`src/rtl/fetch_pkg.sv`:
```
// fetch_pkg
// Shared widths and the prefetch-queue entry type for the instruction-fetch
// stage of the 16-bit pipelined processor.
//   ADDR_W        : word-address width
//   INSTR_W       : instruction width
//   fetch_entry_t : one queued instruction together with its address
package fetch_pkg;

    localparam int ADDR_W  = 16;
    localparam int INSTR_W = 16;

    typedef struct packed {
        logic [INSTR_W-1:0] instr;
        logic [ADDR_W-1:0]  pc;
    } fetch_entry_t;

endpackage

```
`src/rtl/fetch_queue.sv`:
```
// fetch_queue
// First-word-fall-through FIFO of fetch_entry_t used as the prefetch queue.
// Ports:
//   clk, rst    : clock, asynchronous active-high reset
//   push        : write push_entry at the tail this cycle
//   push_entry  : entry to write
//   pop         : drop the head entry this cycle
//   flush       : empty the queue (overrides push and pop)
//   head        : current head entry (valid whenever count != 0)
//   count       : number of entries held, 0..QDEPTH
// QDEPTH must be a power of two so the pointers wrap naturally.
module fetch_queue
    import fetch_pkg::*;
#(
    parameter int QDEPTH = 2
) (
    input  logic                         clk,
    input  logic                         rst,
    input  logic                         push,
    input  fetch_entry_t                 push_entry,
    input  logic                         pop,
    input  logic                         flush,
    output fetch_entry_t                 head,
    output logic [$clog2(QDEPTH+1)-1:0]  count
);

    localparam int PTR_W = $clog2(QDEPTH);
    localparam int CNT_W = $clog2(QDEPTH+1);

    fetch_entry_t     storage [QDEPTH];
    logic [PTR_W-1:0] rd_ptr;
    logic [PTR_W-1:0] wr_ptr;

    // Storage, pointers and occupancy. A flush only rewinds the pointers;
    // stale storage contents are harmless because count gates validity.
    always_ff @(posedge clk or posedge rst) begin
        if (rst) begin
            rd_ptr <= '0;
            wr_ptr <= '0;
            count  <= '0;
            for (int i = 0; i < QDEPTH; i++) begin
                storage[i] <= '0;
            end
        end else if (flush) begin
            rd_ptr <= '0;
            wr_ptr <= '0;
            count  <= '0;
        end else begin
            if (push) begin
                storage[wr_ptr] <= push_entry;
                wr_ptr          <= wr_ptr + PTR_W'(1);
            end
            if (pop) begin
                rd_ptr <= rd_ptr + PTR_W'(1);
            end
            case ({push, pop})
                2'b10:   count <= count + CNT_W'(1);
                2'b01:   count <= count - CNT_W'(1);
                default: count <= count;
            endcase
        end
    end

    assign head = storage[rd_ptr];

endmodule

```
`src/rtl/fetch_stage.sv`:
```
// fetch_stage
// Instruction-fetch stage: owns the PC, issues word addresses to a
// synchronous instruction memory (data returns one cycle after the request)
// and buffers returned instructions in a prefetch queue handed to decode
// over a valid/ready handshake. A one-cycle redirect flushes the queue and
// any in-flight fetch and restarts fetching at redirect_pc.
// Ports:
//   clk, rst        : clock, asynchronous active-high reset
//   imem_req        : fetch request this cycle
//   imem_addr       : word address of the request (registered PC)
//   imem_rdata      : instruction for the request issued last cycle
//   if_valid        : queue head valid toward decode
//   id_ready        : decode accepts the head this cycle
//   if_instr        : head instruction
//   if_pc           : head instruction address
//   if_pc_plus1     : if_pc + 1, modulo 2^16
//   redirect        : single-cycle flush-and-redirect
//   redirect_pc     : new fetch address, sampled with redirect
//   fetch_count     : pops so far            (only with FETCH_PERF_EN)
//   drop_count      : discarded fetches so far (only with FETCH_PERF_EN)
// Build option: define FETCH_PERF_EN to add the two performance counters.
module fetch_stage
    import fetch_pkg::*;
#(
    parameter logic [ADDR_W-1:0] RESET_PC = 16'h0000,
    parameter int                QDEPTH   = 2
) (
    input  logic                clk,
    input  logic                rst,
    output logic                imem_req,
    output logic [ADDR_W-1:0]   imem_addr,
    input  logic [INSTR_W-1:0]  imem_rdata,
    output logic                if_valid,
    input  logic                id_ready,
    output logic [INSTR_W-1:0]  if_instr,
    output logic [ADDR_W-1:0]   if_pc,
    output logic [ADDR_W-1:0]   if_pc_plus1,
    input  logic                redirect,
`ifdef FETCH_PERF_EN
    output logic [15:0]         fetch_count,
    output logic [15:0]         drop_count,
`endif
    input  logic [ADDR_W-1:0]   redirect_pc
);

    localparam int CNT_W = $clog2(QDEPTH+1);

    logic [ADDR_W-1:0] pc;
    logic [ADDR_W-1:0] inflight_pc;
    logic              inflight;
    logic              epoch;
    logic              inflight_epoch;

    logic [CNT_W-1:0]  q_count;
    fetch_entry_t      q_head;
    fetch_entry_t      q_push_entry;
    logic              pop;
    logic              accept;
    logic              push;
    logic [CNT_W:0]    occupancy;

    // Handshake and issue decisions. Occupancy counts the in-flight fetch as
    // already queued and a same-cycle pop as already freed, so an accepted
    // response always finds room while one instruction per cycle streams.
    always_comb begin
        if_valid  = (q_count != '0) && !redirect;
        pop       = if_valid && id_ready;
        occupancy = {1'b0, q_count} + (CNT_W+1)'(inflight) - (CNT_W+1)'(pop);
        imem_req  = !redirect && (occupancy < (CNT_W+1)'(QDEPTH));
        accept    = inflight && (inflight_epoch == epoch);
        push      = accept && !redirect;
    end

    assign q_push_entry = '{instr: imem_rdata, pc: inflight_pc};

    // PC, in-flight tracking and epoch. Redirect wins over issue; the epoch
    // toggle marks any response from before the redirect as stale.
    always_ff @(posedge clk or posedge rst) begin
        if (rst) begin
            pc             <= RESET_PC;
            inflight       <= 1'b0;
            epoch          <= 1'b0;
            inflight_epoch <= 1'b0;
            inflight_pc    <= '0;
        end else begin
            inflight <= imem_req;
            if (redirect) begin
                pc    <= redirect_pc;
                epoch <= ~epoch;
            end else if (imem_req) begin
                pc             <= pc + ADDR_W'(1);
                inflight_epoch <= epoch;
                inflight_pc    <= pc;
            end
        end
    end

    fetch_queue #(
        .QDEPTH(QDEPTH)
    ) u_queue (
        .clk        (clk),
        .rst        (rst),
        .push       (push),
        .push_entry (q_push_entry),
        .pop        (pop),
        .flush      (redirect),
        .head       (q_head),
        .count      (q_count)
    );

    assign imem_addr   = pc;
    assign if_instr    = q_head.instr;
    assign if_pc       = q_head.pc;
    assign if_pc_plus1 = q_head.pc + ADDR_W'(1);

`ifdef FETCH_PERF_EN
    logic stale;

    // A response is dropped when it arrives in a redirect cycle or belongs
    // to an older epoch; a redirect also drops every entry still queued.
    assign stale = inflight && (redirect || !accept);

    always_ff @(posedge clk or posedge rst) begin
        if (rst) begin
            fetch_count <= '0;
            drop_count  <= '0;
        end else begin
            if (pop) begin
                fetch_count <= fetch_count + 16'd1;
            end
            drop_count <= drop_count
                        + (redirect ? 16'(q_count) : 16'd0)
                        + 16'(stale);
        end
    end
`endif

endmodule

```
`config.mk`:
```
export PLATFORM = asap7
export DESIGN_NAME = fetch_stage
export DESIGN_NICKNAME = d
export VERILOG_FILES = /design/src/rtl/fetch_pkg.sv /design/src/rtl/fetch_queue.sv /design/src/rtl/fetch_stage.sv
export SDC_FILE = /design/constraint.sdc
export NUM_CORES = 1
export LEC_CHECK = 0
export ABC_CLOCK_PERIOD_IN_PS = 330
export CAP_MARGIN = 20
export CORE_MARGIN = 1
export CORE_UTILIZATION = 48
export CORNER = BC
export CTS_BUF_LIST = BUFx8_ASAP7_75t_R BUFx16f_ASAP7_75t_R
export CTS_CLUSTER_SIZE = 10
export DETAILED_ROUTE_END_ITERATION = 10
export DONT_BUFFER_PORTS = 1
export GPL_TIMING_DRIVEN = 1
export HOLD_SLACK_MARGIN = 5.0
export PLACE_DENSITY_LB_ADDON = 0.2
export SETUP_SLACK_MARGIN = 50.0
export SYNTH_ARGS = -nofsm -noshare
export SYNTH_HDL_FRONTEND = slang
export SYNTH_HIERARCHICAL = 1
export SYNTH_MINIMUM_KEEP_SIZE = 0
export SYNTH_SLANG_ARGS = --single-unit
```
`constraint.sdc`:
```
# times in ps, capacitances in fF
create_clock -name clk -period 330 [get_ports clk]
set_input_delay 99 -clock clk [delete_from_list [all_inputs] [get_ports clk]]
set_output_delay 99 -clock clk [all_outputs]
set_load 2 [all_outputs]
```
==> results of run 1 <==
[metrics by stage]
| step | setup slack, ps | setup TNS, ps | hold slack [ps] |
|---|---|---|---|
| 4_1_cts | -34.1 | -227 | 40.7 |
| 5_1_grt | -40.1 | -279 | 42.2 |
| 3_3_place_gp | 10.2 | 0 | 39.9 |
| 6_report | -33.1 | -213 | 40.7 |
| 2_1_floorplan | -2.89 | -2.89 | 38.0 |
| 3_5_place_dp | 7.30 | 0 | 40.4 |
[timing repair]
action                     in CTS  in global routing
hold buffers                    0                  0
pin swaps                      16                  9
setup buffers                   5                  8
cloned                          2                  1
resized for setup              40                 16
setup endpoints to repair      31                 42
[registers in the layout, indices dropped and copies added (netlist names)]
signal and count:
epoch 1, u_queue/wr_ptr 1, imem_addr 16, inflight 1
u_queue/count 2, u_queue/storage 64, u_queue/rd_ptr 1, inflight_pc 16
inflight_epoch 1
[power by group through the flow]
stage                     Clock (mW)  Combinational, mW  Sequential, mW
after floorplan                    0              0.940           0.857
after global placement             0               1.02           0.868
after detailed placement           0               1.04           0.870
after CTS                      0.314               1.11           0.877
after global routing           0.326               1.18           0.888
final                          0.309               1.13           0.876
[layout make-up]
cell class | count | area [um^2]
clock buffer | 10 | 1.75
clock inverter | 6 | 0.642
fill | 882 | 69.7
inverter | 77 | 3.54
multi-input combinational | 338 | 37.0
sequential | 103 | 39.0
tap | 94 | 2.74
tie | 103 | 4.51
timing repair buffer | 41 | 5.53
[worst reg2reg max path, delay by kind of cell, from the launching register on]
family	cells	stage delay, ps
compound gates	1	18
xor+xnor	1	23
buf+inv	3	60
simple gates	3	93
flops	1	50
[routing by layer]
metal	routed length [um]	vias to the layer above	track usage, %
M7	0	-	0
M6	0	0	0
M5	66	0	2.85
M4	130	69	3.09
M3	693	270	15.4
M2	561	2836	18.4
M1	-	1911	-
[worst max-delay path by stage]
stage | slack, ps | from | endpoint | depth (start not counted)
after floorplan | -3 | u_queue/rd_ptr | if_pc_plus1[11] | 9
after global placement | 10 | u_queue/rd_ptr | if_pc_plus1[11] | 8
after detailed placement | 7 | u_queue/rd_ptr | if_pc_plus1[11] | 8
after CTS | -34 | u_queue/rd_ptr | if_pc_plus1[10] | 8
after global routing | -40 | u_queue/rd_ptr | if_pc_plus1[10] | 8
final | -33 | u_queue/rd_ptr | if_pc_plus1[10] | 8
[synthesized netlist by cell type (4+ instances only)]
| cell | instances |
|---|---|
| AND3x1 | 9 |
| AO221x1 | 6 |
| AND2x2 | 18 |
| BUFx3 | 8 |
| AO222x2 | 4 |
| BUFx2 | 14 |
| NAND2x1 | 114 |
| XNOR2x2 | 12 |
| AOI21x1 | 9 |
| BUFx12f | 6 |
| OA21x2 | 110 |
| XOR2x2 | 12 |
| INVx1 | 75 |
| DFFASRHQNx1 | 103 |
| NOR2x1 | 5 |
| AOI211x1 | 7 |
| OR3x1 | 9 |
| AO21x1 | 5 |
| AO32x1 | 5 |
[logic make-up (layout without fill, tap and decap cells)]
family	after synthesis	count (layout)	share of synthesized area, %
other cells	2	103	0.108
xor+xnor	25	25	4.96
buf+inv	107	134	8.61
flops	103	103	48.1
compound gates	147	147	20.0
simple gates	166	166	18.2
==> flow_metrics.tcl, run 1 <==
set metrics [dict create \
    run_status "complete, but fails checks" \
    insertion_delay_ps 42 \
    crit_chain "BUFx6f > NAND2x2 > OA21x2 > AND4x2 > AND5x2 > BUFx3 > AND3x1 > XOR2x2" \
    synth_top_area_share_pct 48.1 \
    cts_buffer_depth 2 \
    syn_area_um2 81.1 \
    drt-wirelength-per-cell_um 1.88 \
    max_freq_ghz 2.75 \
    globalplace.congestion 0.562 \
    finalHoldViolCount 0 \
    rsz0062_at_grt "true" \
    grt_pass1_vias 4811 \
    wl_mm 1.45 \
    timing.final.ws_setup_ps -33.1 \
    path_max_fanout 8 \
    placed_cell_area_um2 88.0 \
    worstReg2RegStart "epoch" \
    grt_overflow 0 \
    cts_max_level 3 \
    cts_sinks 103 \
    dieArea_um2 225 \
    hp-class "register to register" \
    root_buffer "BUFx8" \
    detail_route.vias_per_cell 6.59 \
    p_clk_share_pct 13.3 \
    p_leak_nw 53.7 \
    cts_buffers 9 \
    worst_setup_path_end_kind "output pin" \
    postRouteAntennaNets 0 \
    fin_worst_skew_ps 2.83 \
    grt_use_total_pct 8.06 \
    route.detailed.drc 0 \
    final_nets 709 \
    path_delay_family "simple AND/OR/NAND/NOR gates" \
    vias 5086 \
    syn_inst 550 \
    violations "negative setup slack" \
    drt_iter0_markers 138 \
    initial_utilization_pct 49.3 \
    num_rows 47 \
    synthTopCellsByArea "DFFASRHQNx1 48%, OA21x2 14%, NAND2x1 12%, INVx1 4.0%, XNOR2x2 2.4%" \
    p_int_mw 1.48 \
    antenna_cells 0 \
    ys_ff_latch 103 \
    worst_slew_margin_rel_pct 58.5 \
    path_buf_inv 2 \
    synth_flop_cell "DFFASRHQNx1" \
    cts_tree "built" \
    whs_path_depth 1 \
    cap_violations 0 \
    layout_common_cells "110 x OA21x2, 103 x DFFASRHQNx1, 103 x TIEHIx1, 90 x NAND2x1, 74 x INVx1" \
    post-route-util_pct 57.6 \
    async_flop_share_pct 100 \
    fin_crit_ps 363 \
    finalCritPeriodShare_pct 110 \
    switching_share_pct 36.0 \
    startpoint_type "register" \
    hp-start "inflight_pc[6]" \
    fin_area_um2 94.7 \
    yosys.area.top_type "DFFASRHQNx1" \
    r2r_cells 8 \
    setup_viol 10 \
    crit_type "register to output pin" \
    r2r-end "u_queue/storage[41]" \
    slew_violations 0 \
    reg2reg_slack_ps 73 \
    hpwlAfterDp_mm 1.05 \
    coreArea_um2 164 \
    synth_warnings 33 \
    vdd_drop_max_mv 5.66 \
    ys_seq_area_share_pct 48.1 \
    synth.distinct_cells 29 \
    p_switching_uw 835 \
    grt_max_degree 69 \
    p_comb_share_pct 48.9 \
    area_delta_synth_final_pct 16.8 \
    worstMarginPinSlew_ps 133 \
    required_ps 231 \
    die_w_um 15.0 \
    die_y_um 15.0 \
    p_total_mw 2.32 \
    clk_pin_slew_ps 15 \
    syn_avg_cell_area_um2 0.147 \
    grt_pass1_wl_mm 2.39 \
    drt-pass1-iter-count 4 \
    io_pins 102 \
    io_buffers 0 \
    cp_slowest_cell "DFFASRHQNx1" \
    layout_commonest_cell "OA21x2" \
    power_density_mw_per_mm2 24500 \
    drive_gt1_share_pct 36.9 \
    fin_cells 772 \
    pwr-share-seq_pct 37.8 \
    max_stage_delay_ps 46 \
    cp_data_arrival_time_ps 264 \
    placedCellCount 740 \
    worstHoldEndpoint "inflight_pc[6]" \
]
(Power assumes the default switching activity.)
==> run 2: changes to the inputs <==
- REMOVE_ABC_BUFFERS: not set -> 1
==> run 2 against run 1 <==
The flow still finishes with violations (negative setup slack). Sequential cell count did not move. Sequential power fell by 0.8%. Die area did not move. Combinational power barely moved.
==> flow_metrics.tcl, run 2 (same netlist as run 1, synthesis figures left out) <==
set metrics [dict create \
    run_status "complete, but fails checks" \
    violations "negative setup slack" \
    area_delta_synth_final_pct 15.6 \
    vdd_drop_max_mv 5.38 \
    startpoint_type "register" \
    cts_max_level 3 \
    postRouteAntennaNets 0 \
    crit_end "if_pc_plus1[13]" \
    cap_violations 0 \
    grt_max_degree 69 \
    die_w_um 15.0 \
    p_leak_nw 52.7 \
    reg2reg_slack_ps 79 \
    required_ps 231 \
    r2r-end "u_queue/storage[63]" \
    io_pins 102 \
    die_y_um 15.0 \
    globalplace.congestion 0.555 \
    m3_length_um 693 \
    grt_pass1_vias 4655 \
    hpwlAfterDp_mm 1.01 \
    r2r_cells 8 \
    cp_data_arrival_time_ps 262 \
    coreArea_um2 164 \
    timing.final.ws_setup_ps -31.1 \
    drt-pass1-iter-count 4 \
    root_buffer "BUFx8" \
    layout_commonest_cell "OA21x2" \
    wl_mm 1.46 \
    cts_buffers 9 \
    crit_type "register to output pin" \
    hp-class "register to register" \
    crit_path_start "u_queue/rd_ptr" \
    grt_pass1_wl_mm 2.29 \
    dr_wl_m4_um 147 \
    slew_violations 0 \
    worstReg2RegStart "epoch" \
    insertion_delay_ps 41 \
    rsz0062_at_grt "true" \
    finalCritPeriodShare_pct 109 \
    finalHoldViolCount 0 \
    cts_buffer_depth 2 \
    worst_setup_path_end_kind "output pin" \
    detail_route.vias_per_cell 6.53 \
    largest_reg_flops 64 \
    power_density_mw_per_mm2 24300 \
    vias 5058 \
    grt_use_total_pct 7.74 \
    post-route-util_pct 57.0 \
    layout_common_cells "110 x OA21x2, 103 x DFFASRHQNx1, 103 x TIEHIx1, 101 x NAND2x1, 75 x INVx1" \
    placed_cell_area_um2 87.1 \
    fin_crit_ps 361 \
    wl_m2_um 564 \
    cts_tree "built" \
    largest-register "u_queue/storage" \
    dieArea_um2 225 \
    drt_iter0_markers 138 \
    fillers 871 \
    final_nets 712 \
    max_freq_ghz 2.77 \
    grt_overflow 0 \
    setup_viol 10 \
    worst_slew_margin_rel_pct 57.2 \
    fin_area_um2 93.8 \
    worstMarginPinSlew_ps 137 \
    io_buffers 0 \
    cts_hold_buf 0 \
    fin_worst_skew_ps 2.30 \
    path_max_fanout 5 \
    cts_sinks 103 \
    clk_pin_slew_ps 14 \
    drive_gt1_share_pct 35.1 \
    route.detailed.drc 0 \
    antenna_cells 0 \
    drt-wirelength-per-cell_um 1.88 \
    initial_utilization_pct 49.3 \
    num_rows 47 \
]
-- run 2: changes by cell type in the layout (fill, tap and decap cells not counted), sizes merged --
cell | previous run | this run
CKINVDC | 1 | 0
BUF | 51 | 54
-- run 2: cell type report --
cell class / instances / area (um^2) / area share [%]
well taps: 94 / 2.74 / 2.92
repair buffers: 44 / 5.60 / 5.97
clock buffers: 10 / 1.75 / 1.87
tie cells: 103 / 4.51 / 4.80
multi-input cells: 338 / 36.4 / 38.8
clock inverters: 5 / 0.306 / 0.326
flip-flops and latches: 103 / 39.0 / 41.6
inverters: 77 / 3.41 / 3.64
-- run 2: stage by stage --
step	std cells	power (mW)	hold WS (ps)	setup TNS (ps)	setup slack, ps
2_1_floorplan	621	1.75	38.0	-3718	-151
3_3_place_gp	738	1.87	40.0	0	4.07
3_5_place_dp	738	1.88	40.2	0	3.81
4_1_cts	760	2.22	40.4	-193	-31.2
5_1_grt	774	2.35	41.4	-264	-37.8
6_report	774	2.28	40.0	-206	-31.1
-- run 2: worst min-delay path by stage --
| stage | end | startpoint | slack (ps) | depth (start not counted) |
|---|---|---|---|---|
| finish | inflight_pc[0] | inflight_pc[0] | 40 | 1 |
| global route | inflight_pc[0] | inflight_pc[0] | 41 | 1 |
| CTS | inflight_pc[0] | inflight_pc[0] | 40 | 1 |
| detailed placement | inflight_pc[0] | inflight_pc[0] | 40 | 1 |
| global placement | inflight_pc[14] | inflight_pc[14] | 40 | 1 |
| floorplan | inflight_pc[0] | inflight_pc[0] | 38 | 1 |
-- run 2: power breakdown --
part	leakage, nW	internal, mW	switching, mW
clock network	1.70	0.143	0.151
logic	38.4	0.609	0.509
registers	12.6	0.717	0.153
-- run 2: per-layer routing --
layer / vias to the layer above / GRT usage [%] / part of all wire (%)
M1: 1916 / - / -
M2: 2834 / 17.6 / 39
M3: 261 / 14.6 / 48
M4: 47 / 3.41 / 10
M5: 0 / 2.51 / 3.5
M6: 0 / 0 / 0
M7: - / 0 / 0
-- run 2: repair_timing --
item	4_1_cts	5_1_grt
cloned	2	2
resized for setup	16	42
setup buffers	5	12
pin swaps	11	8
setup endpoints to repair	15	33
-- run 2: critical path, cell delays in order (launching register included) --
cell and delay, ps:
DFFASRHQNx1 50, BUFx6f 20, NAND2x1 8, OA21x2 18, AND4x1 28, AND5x2 30
BUFx6f 16, AND4x1 23, XOR2x2 27
==> run 3: changes to the inputs <==
- ABC_CLOCK_PERIOD_IN_PS: 330 -> 420
- clock period: 330 -> 420 ps (I/O delays scaled with it)
==> run 3 against run 2 <==
Worst hold slack got worse by 0.47 ps. The flow now finishes without violations. First-iteration DRC count decreased by 18%. Sequential cell count unchanged. Global-route usage about the same. Clock power decreased by 19%. Critical endpoint unchanged. Core utilization decreased by 2.8 points. Critical path depth unchanged. Count of clock-buffer cells in the layout decreased by 1. Clock skew increased by 0.20 ps. Die area unchanged. Final cell count decreased by 3.4%. Register-to-register slack improved by 73 ps.
==> flow_metrics.tcl, run 3 (same netlist as run 1, synthesis figures left out) <==
set metrics [dict create \
    run_status "finished clean" \
    grt_busiest_layer "M2" \
    globalplace.congestion 0.552 \
    cp_data_arrival_time_ps 277 \
    finalCritPeriodShare_pct 95.8 \
    slew_violations 0 \
    drive_gt1_share_pct 30.7 \
    root_buffer "BUFx8" \
    wl_mm 1.41 \
    hp-class "register to register" \
    route.detailed.drc 0 \
    coreArea_um2 164 \
    io_buffers 0 \
    reg2reg_slack_ps 152 \
    vias 4871 \
    path_max_fanout 6 \
    layout_commonest_cell "NAND2x1" \
    num_rows 47 \
    dieArea_um2 225 \
    power_density_mw_per_mm2 19100 \
    cts_buffers 9 \
    insertion_delay_ps 42 \
    postRouteAntennaNets 0 \
    fin_cells 748 \
    cts_tree "built" \
    whs_path_depth 1 \
    r2r_cells 8 \
    vdd_drop_max_mv 3.97 \
    cts_hold_buf 0 \
    die_y_um 15.0 \
    finalHoldViolCount 0 \
    worst_slew_margin_rel_pct 27.1 \
    grt_use_total_pct 7.77 \
    worstMarginPinSlew_ps 233 \
    drt-pass1-iter-count 3 \
    placedCellCount 723 \
    grt_max_degree 69 \
    p_total_mw 1.70 \
    placed_cell_area_um2 85.5 \
    crit_type "register to output pin" \
    fin_crit_ps 403 \
    cap_violations 0 \
    setup_viol 0 \
    layout_common_cells "114 x NAND2x1, 110 x OA21x2, 103 x DFFASRHQNx1, 103 x TIEHIx1, 74 x INVx1" \
    final_nets 685 \
    drt-wirelength-per-cell_um 1.88 \
    die_w_um 15.0 \
    worst_setup_path_end_kind "output pin" \
    grt_overflow 0 \
    startpoint_type "register" \
    grt_pass1_vias 4634 \
    hpwlAfterDp_um 1000 \
    detail_route.vias_per_cell 6.51 \
    required_ps 294 \
    antenna_cells 0 \
    area_delta_synth_final_pct 9.96 \
    largest_reg_flops 64 \
    fin_area_um2 89.2 \
    largest-register "u_queue/storage" \
    use_m2_pct 17.4 \
    m4_usage_pct 3.41 \
    cts_sinks 103 \
    cts_max_level 3 \
    grt_pass1_wl_mm 2.29 \
    clk_pin_slew_ps 16 \
    post-route-util_pct 54.2 \
    max_freq_ghz 2.48 \
    cts_buffer_depth 2 \
    timing.hold.ws_ps 39.5 \
    fin_worst_skew_ps 2.49 \
    rsz0062_at_grt "true" \
    p_leak_nw 45.4 \
    io_pins 102 \
    initial_utilization_pct 49.3 \
    drt_iter0_markers 113 \
    m3_usage_pct 14.9 \
]
run 3: changes by cell type in the layout (fill, tap and decap cells not counted), moves of 8 or more:
cell     previous run  this run
BUFx6f             21         4
NAND2x1           101       114
NAND2x2            13         0
BUFx3              18        10
run 3: metrics by stage:
step | setup slack (ps) | setup TNS [ps]
after detailed placement | 24.8 | 0
after global routing | 10.2 | 0
final | 17.5 | 0
after global placement | 27.3 | 0
after CTS | 18.3 | 0
after floorplan | -88.0 | -687
run 3: worst max-delay path: stages, from the launching register on:
cell and delay [ps]:
DFFASRHQNx1 50, BUFx6f 20, NAND2x1 8, OA21x2 25, AND4x2 31, AND5x2 31
BUFx6f 16, AND4x1 22, XOR2x2 27
run 3: worst paths after layout:
check | startpoint | to
worst max-delay path | u_queue/rd_ptr | if_pc_plus1[13]
worst min-delay path | inflight_pc[14] | inflight_pc[14]
worst max register to register | epoch | u_queue/storage[63]
worst min register to register | inflight_pc[14] | inflight_pc[14]
max in group asynchronous | rst | u_queue/storage[61]
min in group asynchronous | rst | u_queue/storage[10]
run 3: routing by layer:
layer  vias up  wire length [um]
M7           -                 0
M4          51               143
M6           0                 0
M5           0                52
M1        1862                 -
M3         226               659
M2        2732               554
run 3: power by group:
group	internal (mW)	total (mW)	switching, mW
combinational	0.413	0.790	0.377
clock	0.106	0.237	0.130
sequential	0.564	0.674	0.111
run 3: what timing repair did:
action	CTS	global route
gates resized for setup	8	1
gates cloned	2	0
endpoints found under the setup margin	10	10
setup buffers	6	1
pin swaps	7	3
run 3: area by class of cell:
cell class	count	area (um^2)
clock buffers	9	1.57
repair buffers	17	1.90
fillers	897	75.3
inverters	77	3.41
multi-input cells	338	35.5
well taps	94	2.74
flip-flops and latches	103	39.0
clock inverters	7	0.554
tie cells	103	4.51
